## config.mk

```make
export PLATFORM = ihp-sg13g2
export DESIGN_NAME = control_pipe
export DESIGN_NICKNAME = d
export VERILOG_FILES = /design/src/rtl/control_pipe.sv
export SDC_FILE = /design/constraint.sdc
export NUM_CORES = 1
export LEC_CHECK = 0
export BUFFER_PORTS_ARGS = -buffer_cell sg13g2_buf_2
export CORE_ASPECT_RATIO = 0.7
export CORE_MARGIN = 20
export CORE_UTILIZATION = 50
export DETAILED_ROUTE_END_ITERATION = 6
export PLACE_DENSITY = 0.79
export SKIP_CTS_REPAIR_TIMING = 1
export SKIP_LAST_GASP = 1
export SYNTH_ARGS = -nofsm -noshare
export SYNTH_HDL_FRONTEND = slang
export SYNTH_SLANG_ARGS = --single-unit
export TNS_END_PERCENT = 30
```

## constraint.sdc

```tcl
create_clock -name clk -period 1.25 [get_ports clk]
set_input_delay 0.0625 -clock clk [delete_from_list [all_inputs] [get_ports clk]]
set_output_delay 0.0625 -clock clk [all_outputs]
set_load 0.02 [all_outputs]
```

## src/rtl/control_pipe.sv

```systemverilog
// Registered instruction decoder with RAW scoreboard, multiply wait and timeout.
module control_pipe #(
  parameter int unsigned DATA_WIDTH  = 32,
  parameter int unsigned SB_DEPTH    = 3,
  parameter int unsigned MUL_TIMEOUT = 64
) (
  input  logic                  clk,
  input  logic                  rst,
  input  logic                  instr_valid,
  input  logic [31:0]           instr,
  output logic                  instr_ready,
  output logic                  dec_valid,
  input  logic                  dec_ready,
  output logic [24:0]           ctrl,
  output logic [DATA_WIDTH-1:0] jmp_address,
  output logic [DATA_WIDTH-1:0] imm,
  output logic                  illegal,
  input  logic                  mul_done,
  input  logic                  flush,
  output logic                  mul_err,
  output logic                  busy
);

  localparam int unsigned CNT_W = $clog2(MUL_TIMEOUT);

  localparam logic [5:0] OP_RTYPE = 6'd0;
  localparam logic [5:0] OP_J     = 6'd2;
  localparam logic [5:0] OP_LW    = 6'd40;
  localparam logic [5:0] OP_SW    = 6'd41;
  localparam logic [5:0] OP_BNE   = 6'd42;
  localparam logic [5:0] OP_ADDI  = 6'd43;
  localparam logic [5:0] OP_ORI   = 6'd44;
  localparam logic [5:0] FN_ADD   = 6'd32;
  localparam logic [5:0] FN_SUB   = 6'd34;
  localparam logic [5:0] FN_AND   = 6'd36;
  localparam logic [5:0] FN_OR    = 6'd37;
  localparam logic [5:0] FN_MUL   = 6'd50;

  typedef enum logic {RUN, MUL_WAIT} state_t;

  state_t state, state_next;
  logic [CNT_W-1:0] cnt, cnt_next;
  logic mul_err_next;

  logic [SB_DEPTH-1:0]      sb_valid;
  logic [SB_DEPTH-1:0][4:0] sb_rd;

  logic [5:0] opcode, funct;
  logic [4:0] f_rs, f_rt, d_rd;
  logic d_wr, d_mi, d_mul, d_m2, d_wm, d_cs, d_br, d_j, d_ill;
  logic [1:0] d_alu;
  logic [DATA_WIDTH-1:0] d_imm, d_jmp, sext, zext;
  logic rs_used, rt_used, hazard, accept, handoff;

  assign opcode = instr[31:26];
  assign funct  = instr[5:0];
  assign f_rs   = instr[25:21];
  assign f_rt   = instr[20:16];
  assign sext   = {{(DATA_WIDTH-16){instr[15]}}, instr[15:0]};
  assign zext   = DATA_WIDTH'(instr[15:0]);

  // Decode the offered word into control fields and source-usage flags
  always_comb begin
    d_rd = 5'd0; d_wr = 1'b0; d_mi = 1'b0; d_alu = 2'b00; d_mul = 1'b0;
    d_m2 = 1'b0; d_wm = 1'b0; d_cs = 1'b0; d_br = 1'b0; d_j = 1'b0;
    d_ill = 1'b0; d_imm = '0; d_jmp = '0;
    rs_used = 1'b1; rt_used = 1'b0;
    case (opcode)
      OP_LW:   begin d_wr = 1'b1; d_mi = 1'b1; d_m2 = 1'b1; d_rd = f_rt; d_imm = sext; end
      OP_SW:   begin d_wm = 1'b1; d_mi = 1'b1; d_m2 = 1'b1; d_rd = f_rs; d_imm = sext;
                     rt_used = 1'b1; end
      OP_BNE:  begin d_alu = 2'b01; d_br = 1'b1; d_mi = 1'b1; d_m2 = 1'b1; d_imm = sext;
                     rt_used = 1'b1; end
      OP_ADDI: begin d_wr = 1'b1; d_mi = 1'b1; d_m2 = 1'b1; d_cs = 1'b1; d_rd = f_rt;
                     d_imm = sext; end
      OP_ORI:  begin d_alu = 2'b11; d_wr = 1'b1; d_mi = 1'b1; d_m2 = 1'b1; d_cs = 1'b1;
                     d_rd = f_rt; d_imm = zext; end
      OP_J:    begin d_j = 1'b1; d_mi = 1'b1; d_m2 = 1'b1; d_cs = 1'b1;
                     d_jmp = DATA_WIDTH'(instr[25:0]); rs_used = 1'b0; end
      OP_RTYPE: begin
        d_rd = instr[15:11]; d_wr = 1'b1; d_cs = 1'b1; rt_used = 1'b1;
        case (funct)
          FN_ADD:  begin d_alu = 2'b00; d_m2 = 1'b1; end
          FN_SUB:  begin d_alu = 2'b01; d_m2 = 1'b1; end
          FN_AND:  begin d_alu = 2'b10; d_m2 = 1'b1; end
          FN_OR:   begin d_alu = 2'b11; d_m2 = 1'b1; end
          FN_MUL:  begin d_mul = 1'b1; end
          default: d_ill = 1'b1;
        endcase
      end
      default: d_ill = 1'b1;
    endcase
    if (d_ill) begin
      d_wr = 1'b0; d_wm = 1'b0; d_mul = 1'b0; d_br = 1'b0; d_j = 1'b0;
    end
  end

  // Read-after-write check against the scoreboard and the output register
  always_comb begin
    hazard = 1'b0;
    for (int i = 0; i < int'(SB_DEPTH); i++) begin
      if (sb_valid[i] && rs_used && f_rs != 5'd0 && sb_rd[i] == f_rs) hazard = 1'b1;
      if (sb_valid[i] && rt_used && f_rt != 5'd0 && sb_rd[i] == f_rt) hazard = 1'b1;
    end
    if (dec_valid && ctrl[9]) begin
      if (rs_used && f_rs != 5'd0 && ctrl[14:10] == f_rs) hazard = 1'b1;
      if (rt_used && f_rt != 5'd0 && ctrl[14:10] == f_rt) hazard = 1'b1;
    end
  end

  assign instr_ready = (state == RUN) && !hazard && !flush && (!dec_valid || dec_ready);
  assign accept      = instr_valid && instr_ready;
  assign handoff     = dec_valid && dec_ready;
  assign busy        = (state != RUN);

  // Output register: load on accept, clear on flush or drained handoff
  always_ff @(posedge clk) begin
    if (rst) begin
      dec_valid   <= 1'b0;
      ctrl        <= '0;
      jmp_address <= '0;
      imm         <= '0;
      illegal     <= 1'b0;
    end else if (flush) begin
      dec_valid <= 1'b0;
    end else if (accept) begin
      dec_valid   <= 1'b1;
      ctrl        <= {f_rs, f_rt, d_rd, d_wr, d_mi, d_alu, d_mul, d_m2, d_wm, d_cs, d_br, d_j};
      jmp_address <= d_jmp;
      imm         <= d_imm;
      illegal     <= d_ill;
    end else if (handoff) begin
      dec_valid <= 1'b0;
    end
  end

  // Scoreboard shift register of in-flight writeback destinations
  always_ff @(posedge clk) begin
    if (rst) begin
      sb_valid <= '0;
      sb_rd    <= '0;
    end else begin
      for (int i = int'(SB_DEPTH) - 1; i > 0; i--) begin
        sb_valid[i] <= sb_valid[i-1];
        sb_rd[i]    <= sb_rd[i-1];
      end
      sb_valid[0] <= handoff && ctrl[9];
      sb_rd[0]    <= handoff ? ctrl[14:10] : 5'd0;
    end
  end

  // FSM state, timeout counter and sticky error register
  always_ff @(posedge clk) begin
    if (rst) begin
      state   <= RUN;
      cnt     <= '0;
      mul_err <= 1'b0;
    end else begin
      state   <= state_next;
      cnt     <= cnt_next;
      mul_err <= mul_err_next;
    end
  end

  // FSM next-state: wait for mul_done after a MUL leaves, bounded by the timeout
  always_comb begin
    state_next   = state;
    cnt_next     = cnt;
    mul_err_next = mul_err;
    case (state)
      RUN: begin
        if (handoff && ctrl[5]) begin
          state_next = MUL_WAIT;
          cnt_next   = '0;
        end
      end
      MUL_WAIT: begin
        if (mul_done) begin
          state_next = RUN;
        end else if (cnt == CNT_W'(MUL_TIMEOUT - 1)) begin
          state_next   = RUN;
          mul_err_next = 1'b1;
        end else begin
          cnt_next = cnt + CNT_W'(1);
        end
      end
      default: state_next = RUN;
    endcase
  end

endmodule

```

==> flow_summary.rst, run 1 <==
.. list-table::
   :header-rows: 1

   * - Metric
     - Value
   * - Result of the run
     - finished with violations
   * - Clock Skews
     - 0.006679 ns
   * - Kind of path behind the tightest hold check
     - input port to register
   * - Die Y-Extent
     - 158.8 um
   * - Minimum period implied by the final worst setup slack
     - 1.431 ns
   * - Final antenna diode count
     - 0
   * - Period utilization
     - 114.5%
   * - Area of the core
     - 19210 um^2
   * - P&R area growth vs syn
     - 30.32%
   * - Synthesized area
     - 10080 um^2
   * - Wire length per cell after detailed routing
     - 25.75 um
   * - Number of well-tap cells placed
     - 0
   * - Fraction of the yosys area taken by sequential cells
     - 46.65%
   * - Number of antenna violations at the first check in global routing
     - 0
   * - Maximum capacitance violations
     - 0
   * - Sink Count
     - 96
   * - Number of H-tree levels
     - 4
   * - Arrival time of the worst setup path
     - 1.61 ns
   * - Kind of start point of the critical path
     - register
   * - Metal4 Wirelength
     - 735 um
   * - Antenna violation net count after detailed routing
     - 0
   * - Mux cell area share after synthesis
     - 12.42%
   * - Routed length on Metal2
     - 10900 um
   * - Global route total overflow
     - 0
   * - Net count, final
     - 891
   * - Max Root-Sink Buffers
     - 2
   * - Largest vdd supply drop
     - 11.14 mV
   * - Flop2flop setup slack
     - -0.18 ns
   * - Metal3 layer wire length in the routed design
     - 10630 um
   * - CTS tree
     - done
   * - Via density
     - 5.261
   * - Unrepaired setup endpoints after global routing
     - yes
   * - Ys flop type
     - dfrbpq_1
   * - Post-Route WL
     - 22300 um
   * - Max-fanout violation count
     - 1
   * - Origin of the worst min-delay path
     - dec_ready
   * - Max Used Layer
     - Metal5
   * - Placed wire-length estimate after detailed placement
     - 18320 um
   * - Final std cells w/o fill
     - 866
   * - Largest family of logic cells by synthesized area
     - simple AND/OR/NAND/NOR gates
   * - Compound-cell area share of the yosys netlist
     - 3.560%
   * - Sequential cell area
     - 4721 um^2
   * - TritonCTS Buffers
     - 17
   * - Setup slack at placement
     - -0.1894 ns
   * - Fraction of layout instances using a drive strength above 1
     - 21.82%
   * - Simple-gate area share of the yosys netlist
     - 22.37%
   * - Clk slew on worst S/H paths
     - 0.03 ns
   * - Maximum number of pins on one net before global-route repair
     - 17
   * - Final count of pins violating max slew
     - 0
   * - Number of instances in the synthesized netlist
     - 568
   * - Data required time at the worst endpoint
     - 1.43 ns
   * - Parity-gate share of the synthesized area counting xor and xnor cells
     - 6.047%
   * - Initial standard-cell utilization of the core
     - 52.47%
   * - Filler cell count in the final layout
     - 920
   * - Number of synthesized register bits
     - 96
   * - Worst-Margin Slew
     - 0.2999 ns
   * - Routability cong.
     - 0.6055
   * - Failing checks
     - max-fanout violations, negative setup slack
   * - Setup violation total in the final timing report
     - 71
   * - Global-route wire length before repair
     - 34210 um
   * - Power density over the cells
     - 588.0 nW/um^2
   * - Number of unique standard cell types used by synthesis
     - 34
   * - Clock latency on the worst-skew pair
     - 0.30 ns
   * - Clock root cell
     - buf_8
   * - Placed insts
     - 833
   * - R2r startpoint
     - sb_rd[9]
   * - First-pass DRT Iterations
     - 4
   * - Horizontal extent of the die
     - 209.7 um
   * - Global-route usage over all layers
     - 9.035%
   * - Category of the worst setup path capture point
     - register
   * - Port buffer count
     - 125
   * - Average size of a mapped cell
     - 17.75 um^2
   * - Std-Cell Rows
     - 30
   * - Total via count after detailed routing
     - 4556
   * - Largest driver fanout on the critical path
     - 8
   * - Area used by multi-input combinational logic
     - 4541 um^2
   * - DRC violation count after routing
     - 0
   * - Worst Path Class, Setup
     - register to register
   * - Number of DRC violations after detailed-routing iteration 0
     - 248
   * - Leakage dissipation
     - 469.2 nW
   * - Launch point of the critical path
     - sb_rd[9]
   * - Headroom to the max-slew limit
     - 88.04%
   * - Hold Violations, Final
     - 0
   * - Number of warnings printed during yosys synthesis
     - 1
   * - Via count of the first global-routing pass
     - 4849
   * - IO Pins
     - 132
   * - Final worst-path setup slack
     - -0.1815 ns
   * - Highest achievable clock rate
     - 0.6986 GHz
   * - Die footprint
     - 33310 um^2
-- final cells by class --
type / count / area share, %
Timing Repair Buffer: 230 / 17.01
Multi-Input combinational cell: 398 / 34.56
Inverter: 8 / 0.3314
Tie cell: 102 / 5.634
Sequential cell: 96 / 35.93
Clock buffer: 32 / 6.531
-- cell usage in the layout (no fill, tap or decap), drive strengths merged, types with 2 or more instances in the layout --
cell / instances
buf: 261
nor2b: 99
tiehi: 96
dfrbpq: 96
mux2: 69
nor2: 41
and2: 33
xor2: 32
a21oi: 22
nand2: 19
nor3: 14
nor4: 13
nand2b: 11
xnor2: 10
nand3: 9
a22oi: 9
inv: 8
tielo: 6
nand4: 4
o21ai: 4
or2: 3
a21o: 2
-- worst max-delay path, cell delays in order, from the launching register on --
cell      delay [ns]
dfrbpq_1        0.22
xor2_1          0.18
nor4_2          0.09
nand3_1         0.07
a21oi_2         0.07
nor4_2          0.18
nand2_2         0.15
buf_8           0.13
buf_8           0.10
mux2_1          0.13
-- metal layers --
metal | track usage (%) | up-vias
Metal5 | 0 | -
Metal4 | 0.1059 | 2
Metal3 | 15.34 | 111
Metal2 | 21.32 | 2031
Metal1 | - | 2412
-- state kept, by name (all words and copies together) (netlist names) --
| signal | flops |
|---|---|
| imm | 17 |
| illegal | 1 |
| dec_valid | 1 |
| cnt | 6 |
| ctrl | 25 |
| busy | 1 |
| jmp_address | 26 |
| mul_err | 1 |
| sb_rd | 15 |
| sb_valid | 3 |
-- cell usage after synthesis, drive strengths merged, types with 2 or more instances --
master   n  area share, %
a21oi   22            2.0
nor4    13            1.7
inv      8           0.43
buf     64            8.4
nand2b  11           0.99
nor2b   99            8.9
nor2    41            3.0
dfrbpq  96             47
mux2    69             12
nand3    9           0.81
nand4    4           0.43
xor2    32            4.6
a22oi    9           0.97
or2      3           0.27
and2    33            3.0
nor3    14            1.3
o21ai    4           0.36
nand2   19            1.4
xnor2   10            1.4
a21o     2           0.25
-- per-stage QoR --
| step | cell area [um^2] | hold WS, ns | total power [mW] | util [%] | TNS (ns) |
|---|---|---|---|---|---|
| global route | 13140 | 0.02084 | 7.943 | 68.39 | -15.02 |
| detailed placement | 12110 | 0.2535 | 4.758 | 63.04 | -10.97 |
| global placement | 12110 | 0.2508 | 4.745 | 63.04 | -7.057 |
| CTS | 12970 | -0.06284 | 7.746 | 67.51 | -9.794 |
| finish | 13140 | 0.03532 | 7.726 | 68.39 | -10.72 |
| floorplan | 10840 | 0.1762 | 4.618 | - | -4.832 |
-- path summary, 6_finish.rpt --
kind | end | cells past startpoint
max | jmp_address[0] | 9
min | dec_valid | 3
max reg2reg | jmp_address[0] | 9
min reg2reg | mul_err | 2
-- power breakdown --
part	internal (mW)	total, mW	switching [mW]
registers	4.20	4.21	0.00990
clock network	2.05	2.97	0.922
logic	0.261	0.550	0.289
total	6.50	7.73	1.22
-- cells by family (layout without fill, tap and decap cells) --
family / Yosys count / count (layout)
compound gates: 37 / 37
buf+inv: 72 / 270
other cells: 2 / 102
xor+xnor: 42 / 42
mux: 69 / 69
simple gates: 250 / 250
flops: 96 / 96
No activity file was read; power rests on OpenSTA's default activity.
==> run 2: changes to the inputs <==
--- a/config.mk
+++ b/config.mk
@@ -5,12 +5,12 @@
 export SDC_FILE = /design/constraint.sdc
 export NUM_CORES = 1
 export LEC_CHECK = 0
-export BUFFER_PORTS_ARGS = -buffer_cell sg13g2_buf_2
 export CORE_ASPECT_RATIO = 0.7
 export CORE_MARGIN = 20
 export CORE_UTILIZATION = 50
 export DETAILED_ROUTE_END_ITERATION = 6
-export PLACE_DENSITY = 0.79
+export DONT_BUFFER_PORTS = 1
+export PLACE_DENSITY = 0.71
 export SKIP_CTS_REPAIR_TIMING = 1
 export SKIP_LAST_GASP = 1
 export SYNTH_ARGS = -nofsm -noshare
==> run 2 against run 1 <==
Combinational power decreased by 16%. Die area unchanged. Highest routed layer unchanged. Largest power group unchanged. Via count decreased by 8.2%. Final area decreased by 6.8%. Worst setup slack got worse by 0.0018 ns. The flow still finishes with violations (max-fanout violations, negative setup slack). First-iteration DRC count decreased by 3.6%. Clock power increased by 1%. Wire length increased by 5.5%. Register-to-register slack about the same.
==> flow_summary.rst, run 2 (same netlist as run 1, synthesis figures left out) <==
.. list-table::
   :header-rows: 1

   * - Metric
     - Value
   * - Headroom to the max-slew limit
     - 74.03% (-14 points)
   * - Placed insts
     - 662 (-21%)
   * - Depth of the worst register-to-register path
     - 10 (+1)
   * - Unrepaired setup endpoints after global routing
     - yes
   * - Largest vdd supply drop
     - 13.14 mV (+18%)
   * - Routed length on Metal2
     - 11300 um (+3.6%)
   * - Final antenna diode count
     - 0 (unchanged)
   * - CTS tree
     - done
   * - Worst Path Class, Setup
     - register to register
   * - P&R area growth vs syn
     - 21.52%
   * - Placed wire-length estimate after detailed placement
     - 15910 um (-13%)
   * - Minimum period implied by the final worst setup slack
     - 1.433 ns (+0.001751 ns)
   * - First-pass DRT Iterations
     - 4 (unchanged)
   * - Antenna violation net count after detailed routing
     - 0 (unchanged)
   * - Routability cong.
     - 0.5696 (-5.9%)
   * - Largest driver fanout on the critical path
     - 8 (unchanged)
   * - Power density over the cells
     - 628.2 nW/um^2 (+6.8%)
   * - Period utilization
     - 114.7% (+0.14 points)
   * - Max Root-Sink Buffers
     - 2 (unchanged)
   * - Category of the worst setup path capture point
     - register
   * - Commonest non-fill, non-tap cell in the layout
     - nor2b_1
   * - Worst-Margin Slew
     - 0.6513 ns (+0.3514 ns)
   * - Cell count along the critical path
     - 10 (+1)
   * - Post-Route WL
     - 23520 um (+5.5%)
   * - Max-fanout violation count
     - 7 (+6)
   * - Number of DRC violations after detailed-routing iteration 0
     - 239 (-3.6%)
   * - Clock Skews
     - 0.006480 ns (-0.0001996 ns)
   * - Register with the most flip-flops
     - jmp_address
   * - Maximum capacitance violations
     - 0 (unchanged)
   * - Top cell family by delay on the critical path
     - simple AND/OR/NAND/NOR gates
   * - Number of H-tree levels
     - 4 (unchanged)
   * - Final count of pins violating max slew
     - 0 (unchanged)
   * - Initial standard-cell utilization of the core
     - 52.47% (unchanged)
   * - Net count, final
     - 763 (-14%)
   * - Metal4 Wirelength
     - 463 um (-37%)
   * - Total via count after detailed routing
     - 4183 (-8.2%)
   * - Final std cells w/o fill
     - 738 (-15%)
   * - Fraction of layout instances using a drive strength above 1
     - 6.911% (-15 points)
   * - Clock latency on the worst-skew pair
     - 0.30 ns (about the same)
   * - Commonest cells after routing, fill and taps aside
     - nor2b_1, tiehi, dfrbpq_1
   * - Design Area, Final
     - 12250 um^2 (-6.8%)
   * - Arrival time of the worst setup path
     - 1.61 ns (about the same)
   * - Post-placement cell area
     - 10550 um^2 (-13%)
   * - Clock root cell
     - buf_8
   * - IO Pins
     - 132 (unchanged)
   * - DRC violation count after routing
     - 0 (unchanged)
   * - Metal3 layer wire length in the routed design
     - 11690 um (+10%)
   * - Critical Path Slowest Stage Cell
     - dfrbpq_1
   * - Number of well-tap cells placed
     - 0 (unchanged)
   * - Sink Count
     - 96 (unchanged)
   * - Failing checks
     - max-fanout violations, negative setup slack
   * - Worst hold margin
     - 0.0009433 ns (-0.03438 ns)
   * - Maximum cell stage delay along the critical path
     - 0.19 ns (-0.03 ns)
   * - Kind of start point of the critical path
     - register
   * - Global-route usage over all layers
     - 8.239% (-0.80 points)
   * - Final worst-path setup slack
     - -0.1832 ns (-0.001751 ns)
   * - Global route total overflow
     - 0 (unchanged)
   * - Area of the core
     - 19210 um^2 (unchanged)
   * - Global-route wire length before repair
     - 30340 um (-11%)
   * - Number of instances on the worst hold path
     - 3 (unchanged)
   * - Maximum number of pins on one net before global-route repair
     - 129 (+112)
   * - Utilization after layout
     - 63.77% (-4.6 points)
   * - Leakage dissipation
     - 521.1 nW (+11%)
   * - Clk slew on worst S/H paths
     - 0.03 ns (about the same)
   * - Via count of the first global-routing pass
     - 4047 (-17%)
   * - Kind of path behind the tightest hold check
     - input port to register
   * - Std-Cell Rows
     - 30 (unchanged)
   * - Bufs and invs on worst path
     - 3 (+1)
   * - TritonCTS Buffers
     - 17 (unchanged)
   * - Number of antenna violations at the first check in global routing
     - 0 (unchanged)
   * - Hold Violations, Final
     - 0 (unchanged)
   * - Final sum of negative setup slack
     - -11.09 ns (-0.3706 ns)
   * - Wire length per cell after detailed routing
     - 31.87 um (+24%)
   * - Port buffer count
     - 0 (-100%)
   * - Number of flip-flops in the largest register
     - 26 (unchanged)
   * - Filler cell count in the final layout
     - 937 (+1.8%)
   * - Highest achievable clock rate
     - 0.6977 GHz (-0.12%)
   * - Setup violation total in the final timing report
     - 71 (unchanged)
   * - Die footprint
     - 33310 um^2 (unchanged)
   * - Max Used Layer
     - Metal5
   * - Result of the run
     - finished with violations
   * - Data required time at the worst endpoint
     - 1.42 ns (about the same)
   * - Die Y-Extent
     - 158.8 um (unchanged)
   * - Via density
     - 5.668 (+7.7%)
   * - Horizontal extent of the die
     - 209.7 um (unchanged)
   * - Largest regs
     - jmp_address x26, ctrl x25, imm x17
   * - Most Frequent Cell on Critical Path
     - nor4_2
   * - Cells along the critical path
     - buf_2 -> xor2_1 -> nor4_2 -> a22oi_1 -> a21oi_2 -> nor4_2 -> nand2_2 -> buf_8 -> buf_16 -> mux2_1
run 2: cell count changes in the layout (fill, tap and decap cells not counted), sizes merged:
cell         delta
buf           -167
dlygate4sd3    +39
run 2: tightest hold or removal path, cell delays in order:
cell and delay, ns:
nand2_1 0.04, nor2_1 0.08, and2_1 0.09
run 2: worst paths after layout:
kind	end	startpoint	slack, ns
setup / recovery	imm[9]	sb_rd[10]	-0.18
hold reg to reg	sb_valid[2]	sb_valid[1]	0.30
setup reg to reg	imm[9]	sb_rd[10]	-0.18
hold / removal	sb_rd[3]	dec_ready	0.0009
run 2: layout make-up:
type                    instances  area [um^2]  share of cell area [%]
repair buffers                102         1370                   11.18
clock buffers                  32        858.2                   7.004
flip-flops and latches         96         4716                   38.49
inverters                       8        43.55                  0.3554
multi-input cells             398         4525                   36.93
tie cells                     102        740.3                   6.042
run 2: where the power goes:
part	internal, mW	switching (mW)	total, mW
clock network	2.05	0.959	3.01
logic	0.243	0.222	0.464
registers	4.19	0.0288	4.22
total	6.49	1.21	7.70
run 2: routing by layer:
layer	up-vias	global-route usage (%)
Metal1	2150	-
Metal2	1945	18.79
Metal3	84	14.54
Metal4	4	0.02648
Metal5	-	0
run 2: per-stage QoR:
stage / power, mW / setup WS, ns
after floorplan: 4.618 / -0.06990
after global placement: 4.555 / -0.1379
after detailed placement: 4.562 / -0.2026
after CTS: 7.567 / -0.2112
after global routing: 7.890 / -0.2711
final: 7.697 / -0.1832
